## config.mk

```make
export PLATFORM = ihp-sg13g2
export DESIGN_NAME = tlp_send
export DESIGN_NICKNAME = d
export VERILOG_FILES = /design/src/rtl/tlp_xcvr_pkg.sv /design/src/rtl/tlp_send.sv
export SDC_FILE = /design/constraint.sdc
export NUM_CORES = 1
export LEC_CHECK = 0
export BUFFER_PORTS_ARGS = -buffer_cell sg13g2_buf_2
export CORE_MARGIN = 20
export CORE_UTILIZATION = 50
export DETAILED_ROUTE_END_ITERATION = 8
export PLACE_DENSITY = 0.82
export SETUP_SLACK_MARGIN = 0.05
export SYNTH_ARGS = -nofsm -noshare
export SYNTH_HDL_FRONTEND = slang
export SYNTH_SLANG_ARGS = --single-unit
```

## constraint.sdc

```tcl
create_clock -name pcieClk_in -period 1.25 [get_ports pcieClk_in]
set_clock_uncertainty 0.05 [all_clocks]
set_input_delay 0.0625 -clock pcieClk_in [delete_from_list [all_inputs] [get_ports pcieClk_in]]
set_output_delay 0.0625 -clock pcieClk_in [all_outputs]
set_load 0.01 [all_outputs]
```

## src/rtl/tlp_xcvr_pkg.sv

```systemverilog
// Shared types and TLP header packing for the tlp-xcvr transmit/receive pair.
// Header helpers build 3-DW CplD and MemWr32 headers from their fields.
package tlp_xcvr_pkg;

  typedef enum logic [1:0] {
    ACT_NOP   = 2'd0,
    ACT_READ  = 2'd1,
    ACT_WRITE = 2'd2
  } ActType;

  typedef logic [4:0]  ExtChan;
  typedef logic [15:0] BusID;
  typedef logic [7:0]  Tag;

  typedef struct packed {
    ActType      typ;
    BusID        reqID;
    Tag          tag;
    ExtChan      chan;
    logic [6:0]  lowAddr;
    logic [31:0] data;
  } Action;

  localparam logic [2:0]  FMT_3DW_DATA = 3'b010;
  localparam logic [4:0]  TYPE_CPL     = 5'b01010;
  localparam logic [4:0]  TYPE_MWR     = 5'b00000;
  localparam logic [31:0] TIMEOUT_DATA = 32'hDEADBEEF;

  typedef struct packed {
    logic [2:0] fmt;
    logic [4:0] typ;
    logic       r0;
    logic [2:0] tc;
    logic [3:0] r1;
    logic       td;
    logic       ep;
    logic [1:0] attr;
    logic [1:0] at;
    logic [9:0] length;
  } CplHdr0;

  typedef struct packed {
    BusID        cplID;
    logic [2:0]  status;
    logic        bcm;
    logic [11:0] byteCount;
  } CplHdr1;

  typedef CplHdr0 Write0;

  typedef struct packed {
    BusID       reqID;
    Tag         tag;
    logic [3:0] lastBE;
    logic [3:0] firstBE;
  } Write1;

  typedef struct packed {
    logic [31:0] dw2;
    logic [31:0] dw1;
    logic [31:0] dw0;
  } TlpHdr;

  function automatic TlpHdr genCplHdr(
    input BusID       cpl_id,
    input BusID       req_id,
    input Tag         tag,
    input logic [6:0] low_addr
  );
    CplHdr0 h0;
    CplHdr1 h1;
    TlpHdr  h;
    h0        = '0;
    h0.fmt    = FMT_3DW_DATA;
    h0.typ    = TYPE_CPL;
    h0.length = 10'd1;
    h1           = '0;
    h1.cplID     = cpl_id;
    h1.byteCount = 12'd4;
    h.dw0 = h0;
    h.dw1 = h1;
    h.dw2 = {req_id, tag, 1'b0, low_addr};
    return h;
  endfunction

  function automatic TlpHdr genMsiHdr(
    input BusID        req_id,
    input logic [31:2] addr
  );
    Write0 h0;
    Write1 h1;
    TlpHdr h;
    h0        = '0;
    h0.fmt    = FMT_3DW_DATA;
    h0.typ    = TYPE_MWR;
    h0.length = 10'd1;
    h1         = '0;
    h1.reqID   = req_id;
    h1.firstBE = 4'hF;
    h.dw0 = h0;
    h.dw1 = h1;
    h.dw2 = {addr, 2'b00};
    return h;
  endfunction

endpackage

```

## src/rtl/tlp_send.sv

```systemverilog
// Transmit half of tlp-xcvr: pops actions, drives register access, emits CplD TLPs.
// Define TLP_SEND_MSI_EN to add MSI MemWr32 generation from msiReq_in edges.
module tlp_send
  import tlp_xcvr_pkg::*;
#(
  parameter int RD_TIMEOUT = 255
) (
  input  logic        pcieClk_in,
  input  logic        pcieRst_in,
  input  logic [12:0] cfgBusDev_in,
  input  Action       actData_in,
  input  logic        actValid_in,
  output logic        actReady_out,
  output ExtChan      cpuChan_out,
  output logic [31:0] cpuWrData_out,
  output logic        cpuWrValid_out,
  output logic        cpuRdReq_out,
  input  logic [31:0] cpuRdData_in,
  input  logic        cpuRdValid_in,
  output logic [63:0] txData_out,
  output logic        txValid_out,
  input  logic        txReady_in,
  output logic        txSOP_out,
  output logic        txEOP_out
`ifdef TLP_SEND_MSI_EN
  ,
  input  logic        msiReq_in,
  input  logic [31:0] msiAddr_in,
  input  logic [15:0] msiData_in
`endif
);

  localparam int TW = $clog2(RD_TIMEOUT + 1);

  typedef enum logic [3:0] {
    S_IDLE,
    S_REG_WR,
    S_RD_REQ,
    S_RD_WAIT,
    S_CPL0,
    S_CPL1,
    S_CPL2
`ifdef TLP_SEND_MSI_EN
    ,
    S_MSI0,
    S_MSI1,
    S_MSI2
`endif
  } state_t;

  state_t      state, state_d;
  logic [TW-1:0] timer, timer_d;
  BusID        req_id, req_id_d;
  Tag          tag, tag_d;
  ExtChan      chan, chan_d;
  logic [6:0]  low_addr, low_addr_d;
  logic [31:0] data, data_d;
  BusID        cpl_id;
  TlpHdr       cpl_hdr;

  assign cpl_id  = {cfgBusDev_in, 3'b000};
  assign cpl_hdr = genCplHdr(cpl_id, req_id, tag, low_addr);

  assign cpuChan_out   = chan;
  assign cpuWrData_out = data;

`ifdef TLP_SEND_MSI_EN
  logic        msi_req_q;
  logic        msi_pend;
  logic        msi_clr;
  logic [31:2] msi_addr, msi_addr_d;
  TlpHdr       msi_hdr;

  assign msi_hdr = genMsiHdr(cpl_id, msi_addr);

  // Edges arriving while a request is pending collapse into it.
  always_ff @(posedge pcieClk_in) begin
    if (pcieRst_in) begin
      msi_req_q <= 1'b0;
      msi_pend  <= 1'b0;
      msi_addr  <= '0;
    end else begin
      msi_req_q <= msiReq_in;
      msi_pend  <= (msi_pend & ~msi_clr) | (msiReq_in & ~msi_req_q);
      msi_addr  <= msi_addr_d;
    end
  end
`endif

  always_ff @(posedge pcieClk_in) begin
    if (pcieRst_in) begin
      state    <= S_IDLE;
      timer    <= '0;
      req_id   <= '0;
      tag      <= '0;
      chan     <= '0;
      low_addr <= '0;
      data     <= '0;
    end else begin
      state    <= state_d;
      timer    <= timer_d;
      req_id   <= req_id_d;
      tag      <= tag_d;
      chan     <= chan_d;
      low_addr <= low_addr_d;
      data     <= data_d;
    end
  end

  always_comb begin
    state_d        = state;
    timer_d        = timer;
    req_id_d       = req_id;
    tag_d          = tag;
    chan_d         = chan;
    low_addr_d     = low_addr;
    data_d         = data;
    actReady_out   = 1'b0;
    cpuWrValid_out = 1'b0;
    cpuRdReq_out   = 1'b0;
    txValid_out    = 1'b0;
    txSOP_out      = 1'b0;
    txEOP_out      = 1'b0;
    txData_out     = '0;
`ifdef TLP_SEND_MSI_EN
    msi_clr    = 1'b0;
    msi_addr_d = msi_addr;
`endif
    unique case (state)
      S_IDLE: begin
        if (actValid_in) begin
          actReady_out = 1'b1;
          req_id_d     = actData_in.reqID;
          tag_d        = actData_in.tag;
          chan_d       = actData_in.chan;
          low_addr_d   = actData_in.lowAddr;
          data_d       = actData_in.data;
          if (actData_in.typ == ACT_WRITE) begin
            state_d = S_REG_WR;
          end else if (actData_in.typ == ACT_READ) begin
            state_d = S_RD_REQ;
          end
        end
`ifdef TLP_SEND_MSI_EN
        else if (msi_pend) begin
          msi_addr_d = msiAddr_in[31:2];
          data_d     = {16'h0, msiData_in};
          state_d    = S_MSI0;
        end
`endif
      end
      S_REG_WR: begin
        cpuWrValid_out = 1'b1;
        state_d        = S_IDLE;
      end
      S_RD_REQ: begin
        cpuRdReq_out = 1'b1;
        timer_d      = '0;
        state_d      = S_RD_WAIT;
      end
      S_RD_WAIT: begin
        if (cpuRdValid_in) begin
          data_d  = cpuRdData_in;
          state_d = S_CPL0;
        end else if (timer == TW'(RD_TIMEOUT)) begin
          data_d  = TIMEOUT_DATA;
          state_d = S_CPL0;
        end else begin
          timer_d = timer + 1'b1;
        end
      end
      S_CPL0: begin
        txValid_out = 1'b1;
        txSOP_out   = 1'b1;
        txData_out  = {cpl_hdr.dw1, cpl_hdr.dw0};
        if (txReady_in) state_d = S_CPL1;
      end
      // Odd-DW address: payload packs beside DW2 in the same QW.
      S_CPL1: begin
        txValid_out = 1'b1;
        if (low_addr[2]) begin
          txEOP_out  = 1'b1;
          txData_out = {data, cpl_hdr.dw2};
          if (txReady_in) state_d = S_IDLE;
        end else begin
          txData_out = {32'h0, cpl_hdr.dw2};
          if (txReady_in) state_d = S_CPL2;
        end
      end
      S_CPL2: begin
        txValid_out = 1'b1;
        txEOP_out   = 1'b1;
        txData_out  = {32'h0, data};
        if (txReady_in) state_d = S_IDLE;
      end
`ifdef TLP_SEND_MSI_EN
      S_MSI0: begin
        txValid_out = 1'b1;
        txSOP_out   = 1'b1;
        txData_out  = {msi_hdr.dw1, msi_hdr.dw0};
        if (txReady_in) state_d = S_MSI1;
      end
      S_MSI1: begin
        txValid_out = 1'b1;
        if (msi_addr[2]) begin
          txEOP_out  = 1'b1;
          txData_out = {data, msi_hdr.dw2};
          if (txReady_in) begin
            msi_clr = 1'b1;
            state_d = S_IDLE;
          end
        end else begin
          txData_out = {32'h0, msi_hdr.dw2};
          if (txReady_in) state_d = S_MSI2;
        end
      end
      S_MSI2: begin
        txValid_out = 1'b1;
        txEOP_out   = 1'b1;
        txData_out  = {32'h0, data};
        if (txReady_in) begin
          msi_clr = 1'b1;
          state_d = S_IDLE;
        end
      end
`endif
      default: state_d = S_IDLE;
    endcase
  end

endmodule

```

==> summary.md, run 1 <==
| Metric | Value |
|---|---|
| Top post-synthesis cells by area | `dfrbpq_1, nand2_1, a21oi_1, nor3_1, mux2_1` |
| DP Worst Slack | `0.0267 ns` |
| PortBufs | `approximately 230` |
| Synth unique cells | `33` |
| Leakage power | `304 nW` |
| Top post-synthesis cells by count | `nand2_1, dfrbpq_1, a21oi_1, nor3_1, nor2b_1` |
| R2r endpoint | `cpuWrData_out[4]` |
| Final WL | `34500 um` |
| First DRT Iteration DRCs | `580` |
| Pwr Density | `approximately 500 mW/mm^2` |
| Core footprint | `roughly 0.017 sq mm` |
| Layout area overhead | `67.9%` |
| Top cell type's share of synthesized area | `0.431` |
| CTS root buffer | `buf_4` |
| Worst hold margin | `0.0127 ns` |
| Area after DPL | `roughly 0.012 sq mm` |
| Max-fanout violation count | `1` |
| Final instance area | `0.0151 sq mm` |
| Synth Register Bits | `~80` |
| Share of cells above drive strength 1 | `0.343` |
| Measured slew at the worst slew-check pin | `0.247 ns` |
| Post-Synthesis Cells | `approximately 620` |
| Drt pass-1 iters | `5` |
| # diodes | `0` |
| RR Startpoint | `state[1]` |
| # setup viols final | `99` |
| CTS tree | `done` |
| Cell type with the highest aggregate area in the netlist | `dfrbpq_1` |
| Max Slew Vio Count | `0` |
| CP required | `about 1.1 ns` |
| Status | `finished with violations` |
| Largest net degree at the start of global routing | `17` |
| Setup slack after layout | `-0.210 ns` |
| CTS HTree Levels | `4` |
| Critical path origin | `state[2]` |
| DRC Markers | `0` |
| Synth Cell Area | `around 0.009 sq mm` |
| ANT nets after route | `0` |
| Final HPWL DP | `22200 um` |
| CTS Sinks | `a little under 80` |
| Critical Path End Type | `output port` |
| Clk buf depth | `2` |
| Hold Vio Cnt, Final | `0` |
| N_taps | `0` |
| Initial antenna violation count | `0` |
| Worst vdd ir | `17.0 mV` |
| Worst-path clk slew | `0.04 ns` |
| Grt ovf | `0` |
| Fmax | `0.685 GHz` |
| Worst path arrival time | `1.35 ns` |
| Violated checks | `max-fanout violations, negative setup slack` |
| Worst reg2reg path depth | `9` |
| Die height | `174 um` |
| Fill cells | `497` |
| Most used standard cell by instance count after synthesis | `nand2_1` |
| MaxCap Viol Count | `0` |
| Final period utilization | `1.17` |
| Final Util | `0.879` |
| Layout Nets | `1218` |
| Rows | `34` |
| CTS buffer count | `17` |
| DR vias | `6665` |
| Sequential element share of the synthesized area | `0.431` |
| Worst setup path endpoint | `txData_out[52]` |
| Vias in the first global route | `6109` |
| Via-per-instance ratio | `6.08` |
| Reg2Reg Setup Slack | `-0.12 ns` |
| Syn. warnings | `1` |
| Top FF cell, synth | `dfrbpq_1` |
| Clock network latency to the later pin of the worst-skew pair | `~0.33 ns` |
| GPL Wtd Cong | `between 0.6 and 0.7` |
| Critical path type | `flop to output port` |
| Worst Path Max Fanout | `8` |
| RSZ-0062 raised after global routing | `true` |
| Die area | `0.0303 sq mm` |
| CP Launch Type | `flop` |
| DIE WIDTH | `174 um` |
| GRT Overall Usage | `0.139` |
| Global-route wire length before repair | `47400 um` |
| Initial core utilization | `0.524` |
| Num ports | `227` |
| Hold crit path type | `input port to flop` |
| DR WL/cell | `approximately 31 um` |
| Avg Inst Size Synth | `14.6 sq um` |
| Post-layout min period | `1.46 ns` |
| Slew headroom | `0.901` |
-- cells by family (layout without fill, tap and decap cells) --
family          after synthesis  in the layout  share of synthesized area
simple gates                276            276                      0.266
compound gates              131            131                      0.154
buf+inv                     100            502                     0.0885
flops                        79             79                      0.431
mux                          29             29                     0.0586
other cells                   1             79                   0.000808
xor+xnor                      1              1                    0.00162
-- worst min path at each step --
stage                           from                end  cells past startpoint  slack [ns]
floorplan             actData_in[39]     cpuChan_out[0]                      2        0.12
global placement      actData_in[45]             tag[1]                      3        0.18
detailed placement    actData_in[44]             tag[0]                      3        0.19
CTS                 cpuRdData_in[15]  cpuWrData_out[15]                      4       0.001
global route        cpuRdData_in[15]  cpuWrData_out[15]                      4       0.002
finish              cpuRdData_in[15]  cpuWrData_out[15]                      4        0.01
-- placed cells by master (no fill, tap or decap), types with 2 or more instances in the layout --
master and instances:
buf_2 240, dlygate4sd3_1 82, nand2_1 80, tiehi 79, dfrbpq_1 76, buf_1 66
buf_8 56, a21oi_1 55, nor2b_1 50, inv_1 42, nor3_2 38, and2_1 37
mux2_1 29, a22oi_1 27, nor3_1 22, a21o_1 18, nor2_1 15, a221oi_1 13
o21ai_1 12, buf_16 7, a21oi_2 5, nand2b_1 5, buf_4 5, nor2b_2 4
and2_2 4, nand2_2 3, inv_2 3, and4_1 3, nand4_1 3, dfrbpq_2 3
nor4_2 2, or3_1 2, or3_2 2
-- state kept, by name, indices dropped and copies added (netlist names) --
name / count
cpuChan_out: 5
cpuWrData_out: 32
low_addr: 7
req_id: 16
state: 3
tag: 8
timer: 8
-- timing repair --
item / CTS / global route
pin swaps: 23 / 41
setup endpoints to repair: 82 / 141
setup buffers: 20 / 17
hold buffers: 80 / 2
gates cloned: 0 / 0
hold endpoints to repair: 71 / 2
resized for setup: 99 / 59
-- area by class of cell --
type	count	area, sq um	area share
clock buffer	17	392	0.0260
clock inverter	1	5.44	0.000361
inverter	45	256	0.0170
multi-input combinational	437	4660	0.309
sequential	79	3880	0.257
tie	79	573	0.0380
timing repair buffer	439	5310	0.352
-- report_power, final --
group / switching, mW / total [mW] / internal [mW]
Combinational: 0.894 / 1.91 / 1.02
Sequential: 0.192 / 4.02 / 3.82
Clock: 0.680 / 1.65 / 0.966
Total: 1.77 / 7.57 / 5.81
-- through the flow --
step / power [mW] / std cells / TNS (ns)
2_1_floorplan: 4.78 / 695 / 0
3_3_place_gp: 5.33 / 961 / 0
3_5_place_dp: 5.39 / 961 / 0
4_1_cts: 7.34 / 1079 / -4.84
5_1_grt: 7.80 / 1097 / -16.00
6_report: 7.57 / 1097 / -10.80
-- per-layer routing --
| metal | track usage | wire [um] | vias up |
|---|---|---|---|
| Metal5 | 0 | 11 | - |
| Metal2 | 0.373 | 17600 | 3182 |
| Metal1 | - | - | 3030 |
| Metal3 | 0.193 | 13700 | 451 |
| Metal4 | 0.0147 | 3290 | 2 |
-- critical path: stages (launching register included) --
cell and delay [ns]:
dfrbpq_2 0.21, nor2b_2 0.14, buf_1 0.08, and2_2 0.14, buf_8 0.10, and2_1 0.12
a21o_1 0.11, buf_2 0.10
Power figures use the tool's default switching activity.
==> run 2, diff against run 1 <==
Settings changed: BUFFER_PORTS_ARGS -buffer_cell sg13g2_buf_2 to -buffer_cell sg13g2_buf_4.
==> run 2 against run 1 <==
  * The run still ends with max-fanout violations, negative setup slack unresolved
  * Clock power is 2% higher
  * Maximum frequency is 3.5% lower
  * Global-route usage is 0.92 points higher
  * Sequential power hardly changed
  * Combinational power is 13% higher
  * Final cell count is 1.4% lower
  * Highest routed layer unchanged
==> summary.md, run 2 (synthesis gave the netlist of run 1 again) <==
| Metric | Value |
|---|---|
| Net switching fraction of the power | `0.249` |
| Largest register FFs | `32` |
| Slew headroom | `0.889` |
| Hold endpoint | `cpuWrData_out[6]` |
| Critical Path End Type | `flop` |
| GRT Overall Usage | `0.149` |
| Most frequent cells in the layout | `buf_4, nand2_1, tiehi, dlygate4sd3_1, dfrbpq_1` |
| ANT nets after route | `0` |
| Final HPWL DP | `23000 um` |
| Layout Nets | `1203` |
| Pwr Density | `roughly 500 mW/mm^2` |
| Dpl cells | `a little under 1000` |
| Setup TNS | `-13.64 ns` |
| Critical path type | `flop to flop` |
| Rows | `34` |
| # diodes | `0` |
| Die area | `0.0303 sq mm` |
| RSZ-0062 raised after global routing | `true` |
| Sequential Power Share | `0.513` |
| Core footprint | `0.0171 sq mm` |
| Logic pwr share | `0.273` |
| Initial core utilization | `0.524` |
| RR Startpoint | `state[2]` |
| Worst-path clk slew | `0.04 ns` |
| Num ports | `227` |
| Largest net degree at the start of global routing | `17` |
| Fin cells | `1082` |
| Grt ovf | `0` |
| Hold crit path type | `input port to flop` |
| DIE WIDTH | `174 um` |
| CP Launch Type | `flop` |
| Final Util | `0.947` |
| Reg2Reg Setup Slack | `-0.26 ns` |
| First DRT Iteration DRCs | `around 870` |
| MaxCap Viol Count | `0` |
| Most common cell after layout, fill and taps aside | `buf_4` |
| Worst Hold Depth | `4` |
| R2r endpoint | `cpuWrData_out[20]` |
| DRC Markers | `0` |
| Initial antenna violation count | `0` |
| Via-per-instance ratio | `6.73` |
| CTS root buffer | `buf_4` |
| GPL Wtd Cong | `0.647` |
| Violated checks | `max-fanout violations, negative setup slack` |
| Worst reg2reg path depth | `9` |
| Share of cells above drive strength 1 | `0.366` |
| PortBufs | `226` |
| Drt pass-1 iters | `4` |
| DR WL/cell | `39.2 um` |
| Worst path arrival time | `1.61 ns` |
| Max-fanout violation count | `1` |
| Final period utilization | `1.21` |
| CP required | `1.35 ns` |
| N_taps | `0` |
| Worst Path Max Fanout | `7` |
| CTS tree | `done` |
| CTS buffer count | `17` |
| Post-layout min period | `1.51 ns` |
| P_int | `5.93 mW` |
| Sw Pwr | `1.97 mW` |
| Status | `finished with violations` |
| CTS HTree Levels | `4` |
| Die height | `174 um` |
| Max Slew Vio Count | `0` |
| Worst hold margin | `0.0165 ns` |
| Setup slack after layout | `-0.263 ns` |
| Layout area overhead | `80.8%` |
| Worst vdd ir | `approximately 9.8 mV` |
| DR vias | `7278` |
| Vias in the first global route | `6197` |
| Final WL | `42400 um` |
| # setup viols final | `106` |
| HP Start | `cpuRdData_in[6]` |
| Leakage power | `287 nW` |
| Hold Vio Cnt, Final | `0` |
| CTS Sinks | `79` |
| Clock network latency to the later pin of the worst-skew pair | `about 0.34 ns` |
| Global-route wire length before repair | `50100 um` |
| Clk buf depth | `2` |
| Measured slew at the worst slew-check pin | `0.279 ns` |
| Clock share of power | `0.214` |
| Fmax | `about 0.66 GHz` |
[run 2: timing repair]
item | in CTS | in global routing
gates resized for setup | 117 | 72
setup endpoints to repair | 100 | 140
pin swaps | 17 | 17
endpoints found under the hold margin | 69 | 1
hold buffers | 77 | 1
setup buffers | 12 | 12
[run 2: per-stage QoR]
stage / worst slack [ns] / total power, mW / instance area [sq um]
5_1_grt: -0.330 / 8.08 / 16200
6_report: -0.263 / 7.90 / 16200
3_5_place_dp: 0.000472 / 5.55 / 13100
3_3_place_gp: 0.0250 / 5.50 / 13100
4_1_cts: -0.127 / 7.50 / 15700
2_1_floorplan: 0.127 / 4.78 / 9550
[run 2: worst max-delay path by stage]
stage          slack, ns  cells past startpoint           endpoint      from
2_1_floorplan       0.13                      7  cpuWrData_out[10]  state[0]
4_1_cts            -0.13                      7     txData_out[57]  state[2]
5_1_grt            -0.33                      9  cpuWrData_out[20]  state[2]
3_3_place_gp        0.02                      5   cpuWrData_out[9]  state[1]
3_5_place_dp      0.0005                      5  cpuWrData_out[10]  state[1]
6_report           -0.26                      9  cpuWrData_out[20]  state[2]
[run 2: cell type report]
type / instances / area (sq um)
multi-input cells: 437 / 4740
tie cells: 79 / 573
inverters: 45 / 259
clock buffers: 17 / 392
repair buffers: 424 / 6400
fillers: 306 / 909
flip-flops and latches: 79 / 3880
clock inverters: 1 / 5.44
[run 2: worst max-delay path, cell delays in order, from the launching register on]
cell,delay [ns]
dfrbpq_2,0.20
buf_1,0.11
buf_2,0.10
nand3b_1,0.15
buf_8,0.13
buf_8,0.08
buf_8,0.08
nor3_2,0.11
a21oi_2,0.06
a221oi_1,0.26
[run 2: power by group through the flow]
stage          Sequential [mW]  Combinational (mW)  Clock (mW)
4_1_cts                   4.01                1.86        1.63
5_1_grt                   4.07                2.25        1.76
6_report                  4.05                2.16        1.69
3_5_place_dp              4.04                1.51           0
2_1_floorplan             3.99               0.784           0
3_3_place_gp              4.03                1.47           0
[run 2: per-layer routing]
layer | up-vias | routed length, um | global-route usage
Metal4 | 17 | 6740 | 0.0128
Metal2 | 3500 | 20000 | 0.407
Metal3 | 761 | 15500 | 0.201
Metal1 | 3000 | - | -
Metal5 | - | 144 | 0
==> run 3, diff against run 2 <==
Settings changed: ABC_AREA from default to 1.
==> run 3 against run 2 <==
  * The flow now stops in 5_1_grt
  * Area after synthesis is 2.4% lower
  * Synthesized cell count is 8.9% higher
==> summary.md, run 3 <==
| Metric | Value |
|---|---|
| Sequential element share of the synthesized area | `0.441` |
| Dpl cells | `1028` |
| Rows | `34` |
| Avg Inst Size Synth | `13.0 sq um` |
| Worst_ep grt | `txData_out[5]` |
| Synth Cell Area | `0.00877 sq mm` |
| Top FF cell, synth | `dfrbpq_1` |
| Synth unique cells | `22` |
| GPL Wtd Cong | `0.573` |
| Area after DPL | `0.0131 sq mm` |
| Top cell type's share of synthesized area | `0.441` |
| Post-Synthesis Cells | `between 600 and 700` |
| PortBufs | `approximately 230` |
| Mux share of post-synthesis cell area | `0` |
| Syn. warnings | `1` |
| Top post-synthesis cells by area | `dfrbpq_1, o21ai_1, nand2_1, inv_1, a21oi_1` |
| Status | `did not finish` |
| Final HPWL DP | `23200 um` |
| Clk buf depth | `2` |
| XOR/XNOR Fraction of Synth Area | `0` |
| Cell type with the highest aggregate area in the netlist | `dfrbpq_1` |
| DIE WIDTH | `172 um` |
| CTS root buffer | `buf_4` |
| Top post-synthesis cells by count | `nand2_1, o21ai_1, inv_1, dfrbpq_1, a21oi_1` |
| CTS buffer count | `17` |
| Num ports | `around 230` |
| Die height | `172 um` |
| Synth Register Bits | `79` |
| CTS HTree Levels | `4` |
| Most used standard cell by instance count after synthesis | `nand2_1` |
| Tool error | `[ERROR DPL-0038] Utilization greater than 100%, impossible to legalize` |
| Initial core utilization | `0.517` |
| Compound-Gate Fraction of Synth Area | `0.171` |
| Largest net degree at the start of global routing | `17` |
| Type of pin the worst path ends at | `output port` |
| Main combinational cell family by area after synthesis | `simple AND/OR/NAND/NOR gates` |
| Stopped at | `5_1_grt` |
| Synthesized-area fraction occupied by and/or/nand/nor cells | `0.276` |
| CTS Sinks | `79` |
run 3: cells by family after synthesis:
kind of cell           after synthesis
buffers and inverters              141
AO/OA/AOI/OAI                      164
flip-flops                          79
AND/OR/NAND/NOR                    287
other                                1
run 3: repair_timing:
action / 4_1_cts
setup buffers: 54
gates resized for setup: 228
endpoints found under the hold margin: 48
pin swaps: 34
endpoints found under the setup margin: 140
hold buffers: 42
run 3: per-stage QoR:
stage	utilization	setup TNS, ns	setup WS, ns	hold WS [ns]
4_1_cts	0.950	-11.18	-0.161	0.000472
2_1_floorplan	-	0	0.0975	0.112
3_3_place_gp	0.770	-1.50	-0.0717	0.165
3_5_place_dp	0.770	-4.34	-0.112	0.167
==> run 4, diff against run 3 <==
Settings changed: CORE_UTILIZATION 50 to 35, PLACE_DENSITY 0.82 to default, PLACE_DENSITY_LB_ADDON from default to 0.15, SETUP_SLACK_MARGIN 0.05 to default.
==> run 4 against run 3 <==
  * The flow now finishes, with violations (max-fanout violations, negative setup slack)
  * Synthesized cell count unchanged
  * Area after synthesis stayed put
==> summary.md, run 4 <==
| Metric | Value |
|---|---|
| Clock network latency to the later pin of the worst-skew pair | `0.30 ns` |
| Synth Register Bits | `approximately 80` |
| DIE WIDTH | `198 um` |
| Measured slew at the worst slew-check pin | `0.194 ns` |
| Critical path buffers and inverters | `6` |
| Routed wl Metal4 | `901 um` |
| ANT nets after route | `0` |
| CP required | `about 1.1 ns` |
| Max-fanout violation count | `1` |
| Rows | `41` |
| CTS tree | `done` |
| CTS Sinks | `around 80` |
| Most common cell after layout, fill and taps aside | `buf_4` |
| Sequential Power Share | `0.320` |
| Status | `finished with violations` |
| Top post-synthesis cells by area | `dfrbpq_1, o21ai_1, nand2_1, inv_1, a21oi_1` |
| Top cell type's share of synthesized area | `0.441` |
| Critical Path End Type | `output port` |
| DR vias | `5816` |
| Post-Synthesis Cells | `672` |
| Net switching fraction of the power | `0.285` |
| WL Metal2 | `between 15000 and 20000 um` |
| Initial core utilization | `0.358` |
| Worst-path clk slew | `0.03 ns` |
| Layout area overhead | `89.0%` |
| Worst vdd ir | `around 25 mV` |
| # setup viols final | `123` |
| PortBufs | `between 200 and 250` |
| Crit path top cell by count | `buf_8` |
| Die height | `198 um` |
| Critical Path Max Stage Delay | `0.19 ns` |
| Cell type with the highest aggregate area in the netlist | `dfrbpq_1` |
| Via-per-instance ratio | `5.08` |
| Largest net degree at the start of global routing | `17` |
| CP delay by family, top | `buffers and inverters` |
| CTS HTree Levels | `4` |
| CTS buffer count | `17` |
| Final Power | `~15 mW` |
| Violated checks | `max-fanout violations, negative setup slack` |
| # diodes | `0` |
| Final WL | `29000 um` |
| Worst path arrival time | `approximately 1.3 ns` |
| Grt ovf | `0` |
| Avg Inst Size Synth | `13.0 sq um` |
| Top FF cell, synth | `dfrbpq_1` |
| Critical path type | `flop to output port` |
| Max Slew Vio Count | `0` |
| Synth unique cells | `22` |
| DR WL/cell | `25.3 um` |
| Metal3 WL post-DR | `~12000 um` |
| Vias in the first global route | `roughly 6000` |
| Num ports | `227` |
| Share of cells above drive strength 1 | `0.382` |
| Slew headroom | `0.923` |
| Drt pass-1 iters | `5` |
| Initial antenna violation count | `0` |
| Sw Pwr | `approximately 4.4 mW` |
| Top post-synthesis cells by count | `nand2_1, o21ai_1, inv_1, dfrbpq_1, a21oi_1` |
| Pwr Density | `about 930 mW/mm^2` |
| GRT Overall Usage | `0.0971` |
| N_taps | `0` |
| Hold Vio Cnt, Final | `0` |
| RSZ-0062 raised after global routing | `true` |
| CP max-delay cell | `dfrbpq_2` |
| Fmax | `between 0.7 and 0.8 GHz` |
| P_int | `11.0 mW` |
| Synth Cell Area | `approximately 0.009 sq mm` |
| Cell Chain, Critical Path | `buf_8 -> inv_8 -> nor3_2 -> inv_1 -> buf_8 -> buf_16 -> o21ai_1 -> buf_4` |
| Worst Path Max Fanout | `8` |
| Most frequent cells in the layout | `buf_4, o21ai_1, nand2_1, inv_1, tiehi` |
| Hold crit path type | `input port to flop` |
| DRC Markers | `0` |
| Syn. warnings | `1` |
| Logic pwr share | `0.502` |
| GPL Wtd Cong | `~0.57` |
| Largest register FFs | `32` |
| DP Worst Slack | `-0.0818 ns` |
| Die area | `0.0393 sq mm` |
| Core footprint | `0.0245 sq mm` |
| Sequential element share of the synthesized area | `0.441` |
| MaxCap Viol Count | `0` |
| Leakage power | `roughly 660 nW` |
| Clock share of power | `0.178` |
| Clk buf depth | `2` |
| Final period utilization | `1.12` |
| Final HPWL DP | `approximately 23000 um` |
| Most used standard cell by instance count after synthesis | `nand2_1` |
| Global-route wire length before repair | `42400 um` |
| Post-layout min period | `1.40 ns` |
| CP Launch Type | `flop` |
| Setup slack after layout | `-0.149 ns` |
| CTS root buffer | `buf_8` |
| First DRT Iteration DRCs | `268` |
| Layout Nets | `about 1300` |
==> run 4: cell counts after synthesis <==
No cell type changed its count.
==> run 4: area by class of cell <==
class / count / area, sq um
Clock buffer: 17 / 749
Clock inverter: 1 / 5.44
Fill cell: 1223 / 7900
Inverter: 89 / 524
Multi-Input combinational cell: 451 / 4210
Sequential cell: 79 / 3880
Tie cell: 79 / 573
Timing Repair Buffer: 430 / 6630
==> run 4: final timing paths <==
check	from	endpoint	slack, ns	cells after the start
worst max-delay path	state[0]	txData_out[15]	-0.15	8
worst min register to register	timer[3]	timer[3]	0.23	2
worst min-delay path	actData_in[30]	cpuWrData_out[30]	0.03	4
worst max register to register	state[0]	cpuWrData_out[23]	-0.15	10
==> run 4: cells by family after synthesis <==
kind of cell / synth area share
other: 0.000828
AOI/OAI and AO/OA: 0.171
buffers and inverters: 0.111
and+or+nand+nor: 0.276
DFF: 0.441
==> run 4: power by group through the flow <==
| stage | Clock [mW] | Combinational (mW) | Sequential (mW) |
|---|---|---|---|
| 6_report | 2.75 | 7.73 | 4.93 |
| 5_1_grt | 2.91 | 8.32 | 5.00 |
| 4_1_cts | 2.81 | 5.86 | 4.93 |
| 3_5_place_dp | 0 | 5.14 | 4.94 |
| 3_3_place_gp | 0 | 5.12 | 4.93 |
| 2_1_floorplan | 0 | 2.75 | 4.92 |
==> run 4: worst register-to-register path, stage delays in order (launching register included) <==
cell,delay (ns)
dfrbpq_2,0.19
buf_2,0.08
nand3_1,0.15
buf_2,0.13
buf_1,0.08
nand2_2,0.06
nand3_1,0.15
buf_8,0.15
buf_16,0.09
nand2_1,0.04
nor2b_1,0.10
==> run 4: what timing repair did <==
action                     CTS  global route
hold buffers                37             0
setup endpoints to repair  108           128
gates resized for setup     90           155
hold endpoints to repair    43             0
gates cloned                 0             0
pin swaps                   18            24
setup buffers               32            27
==> run 4: through the flow <==
step / std cells / cell area [sq um] / setup TNS [ns] / utilization / hold WS, ns
final: 1146 / 16600 / -11.52 / 0.677 / 0.0345
after global routing: 1146 / 16600 / -21.18 / 0.677 / 0.0235
after CTS: 1123 / 15300 / -5.08 / 0.625 / 0.0108
after detailed placement: 1041 / 13300 / -2.02 / 0.541 / 0.170
after global placement: 1041 / 13300 / -1.00 / 0.541 / 0.165
after floorplan: 750 / 9340 / 0 / - / 0.112
==> run 4: per-layer routing <==
metal	GRT usage	up-vias	share of wire
Metal5	0	-	0
Metal4	0.00285	0	0.031
Metal3	0.149	121	0.42
Metal2	0.248	2580	0.55
Metal1	-	3115	-
